## src/rtl/shared_pipe_arbiter.sv

```systemverilog
// rtl/shared_pipe_arbiter.sv - round-robin arbiter feeding one shared tagged add pipeline
// Optional per-channel stall counters: define SHARED_PIPE_STALL_CNT_EN.
module shared_pipe_arbiter #(
  parameter int NUM_CH    = 2,
  parameter int DATA_W    = 32,
  parameter int DEPTH     = 3,
  parameter int ADD_CONST = 1
) (
  input  logic                       clk,
  input  logic                       reset,
  input  logic [NUM_CH*DATA_W-1:0]   in_data,
  input  logic [NUM_CH-1:0]          in_valid,
  input  logic [NUM_CH-1:0]          flush,
  output logic [NUM_CH-1:0]          stall,
  output logic [NUM_CH*DATA_W-1:0]   out_data,
  output logic [NUM_CH-1:0]          out_valid,
  output logic                       busy
`ifdef SHARED_PIPE_STALL_CNT_EN
  ,
  output logic [NUM_CH*16-1:0]       stall_cnt
`endif
);

  localparam int TAG_W = (NUM_CH > 1) ? $clog2(NUM_CH) : 1;
  // The output register is the last of the DEPTH stages, so DEPTH-1 internal stages remain.
  localparam int NS    = (DEPTH > 1) ? DEPTH - 1 : 1;

  logic [TAG_W-1:0]          r_rr_ptr;
  logic [NUM_CH-1:0]         w_elig;
  logic [2*NUM_CH-1:0]       w_rot;
  logic [NUM_CH-1:0]         w_grant;
  logic                      w_any_grant;
  logic [TAG_W:0]            w_pos;
  logic [TAG_W-1:0]          w_gnt_idx;
  logic [DATA_W-1:0]         w_gnt_data;
  logic [DATA_W-1:0]         w_gnt_sum;

  logic [NS-1:0]             r_vld;
  logic [TAG_W-1:0]          r_tag  [NS];
  logic [DATA_W-1:0]         r_data [NS];

  logic                      w_last_vld;
  logic [TAG_W-1:0]          w_last_tag;
  logic [DATA_W-1:0]         w_last_data;

  logic [NUM_CH-1:0]         r_out_valid;
  logic [NUM_CH*DATA_W-1:0]  r_out_data;

  // Rotate eligibility so index 0 is the channel at rr_ptr, then take the first set bit.
  always_comb begin
    w_elig      = in_valid & ~flush & {NUM_CH{~reset}};
    w_rot       = {w_elig, w_elig} >> r_rr_ptr;
    w_grant     = '0;
    w_any_grant = 1'b0;
    w_pos       = '0;
    w_gnt_idx   = '0;
    for (int off = 0; off < NUM_CH; off++) begin
      if (!w_any_grant && w_rot[off]) begin
        w_any_grant = 1'b1;
        w_pos       = {1'b0, r_rr_ptr} + (TAG_W+1)'(off);
        if (w_pos >= (TAG_W+1)'(NUM_CH)) begin
          w_pos = w_pos - (TAG_W+1)'(NUM_CH);
        end
        w_gnt_idx = w_pos[TAG_W-1:0];
      end
    end
    w_gnt_data = '0;
    for (int ch = 0; ch < NUM_CH; ch++) begin
      if (w_any_grant && (w_gnt_idx == TAG_W'(ch))) begin
        w_grant[ch] = 1'b1;
        w_gnt_data  = in_data[ch*DATA_W +: DATA_W];
      end
    end
    w_gnt_sum = w_gnt_data + DATA_W'(ADD_CONST);
  end

  assign stall = w_elig & ~w_grant;

  always_ff @(posedge clk) begin
    if (reset) begin
      r_rr_ptr <= '0;
    end else if (w_any_grant) begin
      r_rr_ptr <= (w_gnt_idx == TAG_W'(NUM_CH - 1)) ? '0 : w_gnt_idx + TAG_W'(1);
    end
  end

  // A flush clears matching entries as they move forward; data/tag need no reset.
  always_ff @(posedge clk) begin
    if (reset) begin
      r_vld <= '0;
    end else begin
      r_vld[0] <= (DEPTH > 1) && w_any_grant;
      for (int s = 1; s < NS; s++) begin
        r_vld[s] <= r_vld[s-1] & ~flush[r_tag[s-1]];
      end
    end
  end

  always_ff @(posedge clk) begin
    r_tag[0]  <= w_gnt_idx;
    r_data[0] <= w_gnt_sum;
    for (int s = 1; s < NS; s++) begin
      r_tag[s]  <= r_tag[s-1];
      r_data[s] <= r_data[s-1];
    end
  end

  always_comb begin
    if (DEPTH > 1) begin
      w_last_vld  = r_vld[NS-1];
      w_last_tag  = r_tag[NS-1];
      w_last_data = r_data[NS-1];
    end else begin
      w_last_vld  = w_any_grant;
      w_last_tag  = w_gnt_idx;
      w_last_data = w_gnt_sum;
    end
  end

  always_ff @(posedge clk) begin
    if (reset) begin
      r_out_valid <= '0;
      r_out_data  <= '0;
    end else begin
      for (int k = 0; k < NUM_CH; k++) begin
        if (w_last_vld && (w_last_tag == TAG_W'(k)) && !flush[k]) begin
          r_out_valid[k]                  <= 1'b1;
          r_out_data[k*DATA_W +: DATA_W]  <= w_last_data;
        end else begin
          r_out_valid[k] <= 1'b0;
        end
      end
    end
  end

  assign out_valid = r_out_valid;
  assign out_data  = r_out_data;
  assign busy      = (DEPTH > 1) ? |r_vld : 1'b0;

`ifdef SHARED_PIPE_STALL_CNT_EN
  logic [NUM_CH*16-1:0] r_stall_cnt;

  always_ff @(posedge clk) begin
    if (reset) begin
      r_stall_cnt <= '0;
    end else begin
      for (int i = 0; i < NUM_CH; i++) begin
        if (stall[i] && (r_stall_cnt[i*16 +: 16] != 16'hFFFF)) begin
          r_stall_cnt[i*16 +: 16] <= r_stall_cnt[i*16 +: 16] + 16'd1;
        end
      end
    end
  end

  assign stall_cnt = r_stall_cnt;
`endif

endmodule

```

## config.mk

```make
export PLATFORM = asap7
export DESIGN_NAME = shared_pipe_arbiter
export DESIGN_NICKNAME = d
export VERILOG_FILES = /design/src/rtl/shared_pipe_arbiter.sv
export SDC_FILE = /design/constraint.sdc
export NUM_CORES = 1
export LEC_CHECK = 0
export ABC_CLOCK_PERIOD_IN_PS = 465
export BUFFER_PORTS_ARGS = -buffer_cell BUFx4_ASAP7_75t_R
export CORE_UTILIZATION = 30
export CORNER = WC
export DETAILED_ROUTE_END_ITERATION = 7
export PLACE_DENSITY = 0.61
export SLEW_MARGIN = 10
export SYNTH_ARGS = -nofsm -noshare
export SYNTH_HDL_FRONTEND = slang
export SYNTH_SLANG_ARGS = --single-unit
```

## constraint.sdc

```tcl
# times in ps, capacitances in fF
create_clock -name clk -period 465 [get_ports clk]
set_clock_uncertainty 10 [all_clocks]
set_input_delay 46.5 -clock clk [delete_from_list [all_inputs] [get_ports clk]]
set_output_delay 46.5 -clock clk [all_outputs]
set_load 3 [all_outputs]
```

; Word level (Yosys, flattened, before mapping)
; Memory sizes are Yosys's and may differ from the RTL's.
; Index checks and enable logic that the tools add are counted.
; Widths: inputs -> output; s select.
[word_totals]
ff_bits = 69
ram_bits = 66
mem_count = 2
[op_classes]
add_sub_neg = 5
n_lt_le_gt_ge = 3
n_shift = 1
mux = 15
n_bitwise = 10
n_reduce_logical = 11
[memory_table]
columns = memory, words, word_bits, read_ports, rd_ports_with_merged_regs, write_ports, line_no
row1 = r_data, 2, 32, 2, 0, 2, 40  ; logic [DATA_W-1:0] r_data [NS];
row2 = r_tag, 2, 1, 2, 0, 2, 39  ; logic [TAG_W-1:0] r_tag [NS];
[op_table]
columns = cell, count
row1 = $mux 32, 2
row2 = $add 32x1->32 const B, 1
row3 = $mux 1, 13
row4 = $logic_and 1x1->1, 7
row5 = $and 2x2->2, 3
row6 = $not 1->1, 4
row7 = $not 2->2, 2
row8 = $shr 4x1->2, 1
row9 = $logic_not 1->1, 3
row10 = $add 1x1->2 const B, 1
row11 = $ge 1x2->1 const B, 1
row12 = $ge 2x2->1 const B, 1
row13 = $lt 1x2->1 const B, 1
row14 = $reduce_or 2->1, 1
row15 = $sub 1x1->1 const B, 2
row16 = $add 1x1->1 const B, 1
row17 = $and 1x1->1, 1

; Longest topological paths before layout
; Gate-level depths: netlist (run 1).
[depth]
ltp_word = 13
depth_mapped = 10
ltp_nobuf = 7

; Worst setup path before layout (run 1)
; No wires, ideal clock.
[synth_path]
kind = register -> register
start = register r_rr_ptr
end = memory r_data[0][26]
arrival_time_ps = 480.7
required_ps = 426.6
path_slack_ps = -54.0
path_stages_with_launch = 11
path_cell_list = DFFHQNx1 > INVx1 > OR3x1 > BUFx3 > BUFx6f > AND3x1 > AO22x1 > AND3x1 > BUFx3 > AND5x1 > XNOR2x2
[synth_rtl]
columns = item, line_no
row1 = "start, declared", 28  ; logic [TAG_W-1:0] r_rr_ptr;
row2 = "start signal, assigned", 83  ; r_rr_ptr <= (w_gnt_idx == TAG_W'(NUM_CH - 1)) ? '0 : w_gnt_idx + TAG_W'(1);
row3 = "end, declared", 40

==> impl_metrics.yaml, run 1 <==
worst_hold_path:
  hp-start: "in_data[30]"
  hold_path_end: "r_data[0][30]$_DFF_P_"
  hold_depth: 4
  hold_class: "input pin to register"
drt:
  drcViolationCount: 0
  viasPerCell: 6.44
  dr_total_vias: 6767
  finalWirelength_um: 2100
  wl_per_cell_um: 2.00
  drtIter0Drc: 187
  ant_nets: 0
  dr.pass1.iters: 4
sta:
  finalHoldViolations: 0
  final.setup.worst_slack_ps: -50.8
  setup_viol: 29
  period_minus_slack_ps: 516
  rsz0062_at_grt: "true"
  worst_slew_pin_slew_ps: 199
  relSlewSlack_pct: 37.9
  finalCritPeriodShare_pct: 111
  fmax_ghz: 1.94
  report.final.slew_viol_count: 0
placed_design:
  gp_congestion: 0.576
  placed_area_sq_um: 110
  post-dp-hpwl_um: 1650
  port_buffers: 138
  placed_cells: 971
die:
  coreArea_sq_um: 302
  io_pins: 139
  start_util_pct: 30.6
  die_w_um: 19.6
  num_rows: 64
  die_area_sq_um: 383
  dieHeight_um: 19.6
clock_tree:
  clockRootBuffer: "BUFx4"
  clkSlewWorstSetupHoldPaths_ps: 24
  clock_latency_ps: 123
  cts_tree: "done"
  htree_levels: 4
  cts.sinks: 135
  cts_buffer_depth: 2
  cts_buffers: 17
critical_path:
  arrival_ps: 607
  cp_max_fo: 9
  criticalPathCategory: "register to register"
  path_cells: "INVx2, OR3x2, BUFx6f, BUFx12f, AO21x1, AO33x2, AND3x2, AND5x2, XNOR2x2"
  r2r_setup_slack_ps: -51
  cp-end-kind: "register"
  timing.rr.end: "r_data[0][26]$_DFF_P_"
  rr_startpoint: "r_rr_ptr$_SDFFE_PP0P_"
  cpPeakStageDelay_ps: 92
  cp-start-kind: "register"
  worstPathRequired_ps: 556
  reg2regPathDepth: 9
  critPathSlowestCell: "DFFHQNx1"
power_and_ir_drop:
  pwr_density_cell_nw_per_um2: 5260
  max-vdd-ir-drop_mv: 2.07
  power_leakage_nw: 1800
layout:
  fin_area_sq_um: 121
  nets: 980
  final_cell_mix: "BUFx4 (139), DFFHQNx1 (135), INVx1 (124)"
  area_growth_syn_to_layout_pct: 30.8
  diodes: 0
  fillers: 1473
  drive_gt1_share_pct: 49.8
  final_common_cell: "BUFx4"
  layout.cells.non_filler: 1051
yosys:
  ys_ff_latch: 135
  synth_area_sq_um: 92.6
  synth_area_per_cell_sq_um: 0.128
  ys.warnings.count: 1
  yosysUniqueCellTypes: 39
  ys_seq_area_share_pct: 42.5
  synthCells: 724
  syn_nets: 794
outcome:
  violations: "negative setup slack"
  status: "finished with violations"
grt:
  grt_usage_pct: 6.62
  grt_pass1_vias: 6116
  grt_overflow: 0
  grt_first_pass_wirelength_um: 3170
  grt_start_max_net_pins: 49
flow_run:
  maxCapViolations: 0
kinds of logic after synthesis:
kind of cell / after synthesis / synth area share, %
xor+xnor: 29 / 5.12
simple gates: 178 / 17.9
buf+inv: 236 / 15.2
flops: 135 / 42.5
compound gates: 146 / 19.3
how the worst max path moves through the flow:
| stage | start | end | slack (ps) | cells past startpoint |
|---|---|---|---|---|
| after floorplan | r_rr_ptr$_SDFFE_PP0P_ | r_data[0][26]$_DFF_P_ | -43 | 10 |
| after global placement | r_rr_ptr$_SDFFE_PP0P_ | r_data[0][30]$_DFF_P_ | -55 | 9 |
| after detailed placement | r_rr_ptr$_SDFFE_PP0P_ | r_data[0][30]$_DFF_P_ | -61 | 9 |
| after CTS | r_rr_ptr$_SDFFE_PP0P_ | r_data[0][26]$_DFF_P_ | -49 | 9 |
| after global routing | r_rr_ptr$_SDFFE_PP0P_ | r_data[0][26]$_DFF_P_ | -57 | 9 |
| final | r_rr_ptr$_SDFFE_PP0P_ | r_data[0][26]$_DFF_P_ | -51 | 9 |
registers in the layout, summed over array words and instances, names as in the netlist:
register,cells
r_data,64
out_valid,2
r_tag,2
r_vld,2
r_rr_ptr,1
out_data,64
per-stage QoR:
step	setup WS (ps)	hold WS [ps]	setup TNS, ps	total power [mW]	utilization (%)
global route	-56.7	0.0139	-1167	0.654	40.1
floorplan	-43.3	36.2	-681	0.334	-
CTS	-48.6	1.89	-889	0.642	39.9
global placement	-55.0	53.3	-980	0.362	36.4
detailed placement	-60.9	53.0	-1070	0.362	36.4
finish	-50.8	6.50	-939	0.637	40.1
synthesized netlist by cell type (all sizes together):
library cell / n / area [sq um]
AND2: 12 / 1.05
AND3: 37 / 3.27
AND4: 22 / 2.25
AND5: 5 / 0.758
AO21: 15 / 1.31
AO22: 1 / 0.131
AO222: 1 / 0.175
AO31: 3 / 0.700
AO32: 18 / 2.10
AO33: 7 / 1.02
AOI21: 7 / 0.816
AOI22: 2 / 0.292
BUF: 109 / 8.47
DFFHQN: 135 / 39.4
INV: 127 / 5.60
NAND2: 70 / 6.12
NAND3: 2 / 0.321
NOR2: 4 / 0.350
OA21: 7 / 0.714
OA211: 66 / 7.70
OA22: 2 / 0.292
OA31: 4 / 0.875
OA33: 5 / 0.729
OAI21: 5 / 0.583
OAI22: 3 / 0.437
OR2: 2 / 0.175
OR3: 11 / 0.962
OR4: 13 / 1.33
XNOR2: 13 / 2.13
XOR2: 16 / 2.61
critical path, delay by kind of cell (launching register included):
family                    cells  cell delay (ps)
xor gates and xnor gates      1               43
and+or+nand+nor               3              149
AOI/OAI and AO/OA             2              107
DFF                           1               92
buffers and inverters         3               88
what timing repair did:
item                                    CTS  global route
gates cloned                              4             0
resized for setup                        24            15
pin swaps                                27            17
hold buffers                             32             0
endpoints found under the setup margin   28            29
hold endpoints to repair                 15             0
setup buffers                            12             0
power by group:
part           total (mW)  leakage (nW)  switching, mW  internal [mW]
sequential          0.288           353        0.00461          0.283
combinational      0.0724          1340         0.0313         0.0398
clock               0.277           106          0.121          0.156
total               0.637          1800          0.156          0.479
area by class of cell:
class                           instances  area, sq um  area share [%]
Clock buffer                           19         4.01            3.31
Clock inverter                         13         1.95            1.61
Timing Repair Buffer                  276         26.4            21.8
Sequential cell                       135         39.4            32.5
Multi-Input combinational cell        353         40.0            33.1
Inverter                              127         5.61            4.63
Tap cell                              128         3.73            3.08
routing by layer:
metal / share of wire, % / up-vias / wire length, um / track usage [%]
M4: 9.0 / 106 / 189 / 2.35
M7: 0 / - / 0 / 0
M3: 43 / 398 / 914 / 12.1
M6: 0 / 0 / 0 / 0
M2: 41 / 3516 / 870 / 15.2
M1: - / 2747 / - / -
M5: 6.1 / 0 / 129 / 3.03
(Power assumes the default switching activity.)
==> inputs of run 2 (changes only) <==
- REMOVE_ABC_BUFFERS: default -> 1
==> impl_metrics.yaml, run 2 (synthesized netlist as in run 1, its figures left out) <==
grt:
  grt_start_max_net_pins: 60
  grt_overflow: 0
  grt_usage_pct: 6.79
  grt_first_pass_wirelength_um: 3230
  grt_pass1_vias: 6305
placed_design:
  placed_area_sq_um: 110
  gp_congestion: 0.573
  post-dp-hpwl_um: 1650
  placed_cells: 972
  port_buffers: 138
die:
  die_w_um: 19.6
  start_util_pct: 30.6
  die_area_sq_um: 383
  num_rows: 64
  io_pins: 139
  coreArea_sq_um: 302
  dieHeight_um: 19.6
critical_path:
  rr_startpoint: "r_rr_ptr$_SDFFE_PP0P_"
  arrival_ps: 613
  worstPathRequired_ps: 570
  cp_max_fo: 9
  cp-end-kind: "register"
  r2r_setup_slack_ps: -43
  criticalPathCategory: "register to register"
  timing.rr.end: "r_data[0][30]$_DFF_P_"
  cp-start-kind: "register"
  endpoint: "r_data[0][30]$_DFF_P_"
  reg2regPathDepth: 9
  crit_start: "r_rr_ptr$_SDFFE_PP0P_"
layout:
  utilization_pct: 40.4
  drive_gt1_share_pct: 49.4
  fillers: 1448
  ff_latch_area_sq_um: 39.4
  final_common_cell: "BUFx4"
  final_cell_mix: "BUFx4 (139), DFFHQNx1 (135), INVx1 (125)"
  diodes: 0
  multiInputGateArea_sq_um: 40.1
  layout.cells.non_filler: 1059
  area_growth_syn_to_layout_pct: 32.0
  nets: 988
  fin_area_sq_um: 122
sta:
  fmax_ghz: 1.97
  setup_viol: 29
  finalHoldViolations: 0
  rsz0062_at_grt: "true"
  relSlewSlack_pct: 24.6
  report.final.slew_viol_count: 0
  finalCritPeriodShare_pct: 109
  final.setup.worst_slack_ps: -42.9
  worst_slew_pin_slew_ps: 241
  period_minus_slack_ps: 508
drt:
  viasPerCell: 6.51
  wl_m4_um: 192
  dr_total_vias: 6895
  routedLengthm2_um: 841
  drtIter0Drc: 216
  dr.pass1.iters: 4
  m3WireLength_um: 991
  finalWirelength_um: 2140
  wl_per_cell_um: 2.02
  top_layer: "M5"
  drcViolationCount: 0
  ant_nets: 0
outcome:
  status: "finished with violations"
  violations: "negative setup slack"
clock_tree:
  cts_buffer_depth: 2
  cts_buffers: 17
  clock_latency_ps: 125
  clkSlewWorstSetupHoldPaths_ps: 24
  clockRootBuffer: "BUFx4"
  htree_levels: 4
  cts_tree: "done"
  cts.sinks: 135
power_and_ir_drop:
  power_leakage_nw: 1830
  internal-power_uw: 530
  max-vdd-ir-drop_mv: 2.54
  swShare_pct: 22.3
  switchingPower_uw: 153
  seq_power_share_pct: 41.9
  power_frac_comb_pct: 10.8
  pwr_density_cell_nw_per_um2: 5610
  clockPowerShare_pct: 47.3
worst_hold_path:
  hold_class: "input pin to register"
flow_run:
  maxCapViolations: 0
==> run 2: changes by cell type in the layout (fill, tap and decap cells not counted), sizes merged <==
cell	before	now
BUF	295	308
CKINVDC	3	1
INV	137	134
==> run 2: timing repair <==
action                                 4_1_cts  5_1_grt
hold buffers                                32        6
endpoints found under the hold margin       16        5
setup buffers                               12        2
setup endpoints to repair                   28       30
resized for setup                           30        8
cloned                                       3        0
pin swaps                                   47       21
==> run 2: layout make-up <==
class	instances	share of cell area (%)
sequential	135	32.2
clock inverter	8	0.799
inverter	127	4.58
multi-input combinational	353	32.8
clock buffer	24	4.54
tap	128	3.05
timing repair buffer	284	22.0
==> run 2: power by group through the flow <==
stage / registers, mW / clock network (mW) / logic (mW)
2_1_floorplan: 0.296 / 0 / 0.0324
3_3_place_gp: 0.296 / 0 / 0.0659
5_1_grt: 0.288 / 0.338 / 0.0770
6_report: 0.287 / 0.324 / 0.0737
3_5_place_dp: 0.296 / 0 / 0.0659
4_1_cts: 0.287 / 0.329 / 0.0726
==> run 2: worst min path at each step <==
stage / from / endpoint / slack, ps / depth (start not counted)
global placement: r_data[0][14]$_DFF_P_ / r_data[0][46]$_DFF_P_ / 53 / 1
finish: in_data[62] / r_data[0][30]$_DFF_P_ / 8 / 4
global route: in_data[19] / r_data[0][19]$_DFF_P_ / 0.5 / 3
detailed placement: r_data[0][9]$_DFF_P_ / r_data[0][41]$_DFF_P_ / 53 / 1
CTS: in_data[36] / r_data[0][4]$_DFF_P_ / 0.5 / 3
floorplan: in_data[32] / r_data[0][0]$_DFF_P_ / 36 / 1
==> run 2: worst max-delay path, stage by stage, from the launching register on <==
cell      delay (ps)
DFFHQNx1          81
BUFx3             34
OR3x1             33
BUFx3             42
AO33x2            48
AND4x1            52
AND3x1            45
BUFx6f            33
AND5x2            62
XNOR2x2           53
==> run 2: routing by layer <==
metal | vias up | GRT usage, %
M1 | 2763 | -
M2 | 3624 | 14.7
M3 | 409 | 13.2
M4 | 99 | 2.61
M5 | 0 | 2.80
M6 | 0 | 0
M7 | - | 0
==> run 2: stage by stage <==
step	setup TNS [ps]	total power [mW]	hold WS [ps]	worst slack, ps
5_1_grt	-1207	0.702	0.467	-53.8
3_5_place_dp	-1080	0.362	53.2	-51.4
3_3_place_gp	-1033	0.362	52.9	-51.2
6_report	-815	0.685	8.27	-42.9
2_1_floorplan	-13301	0.328	36.2	-223
4_1_cts	-811	0.689	0.546	-44.1
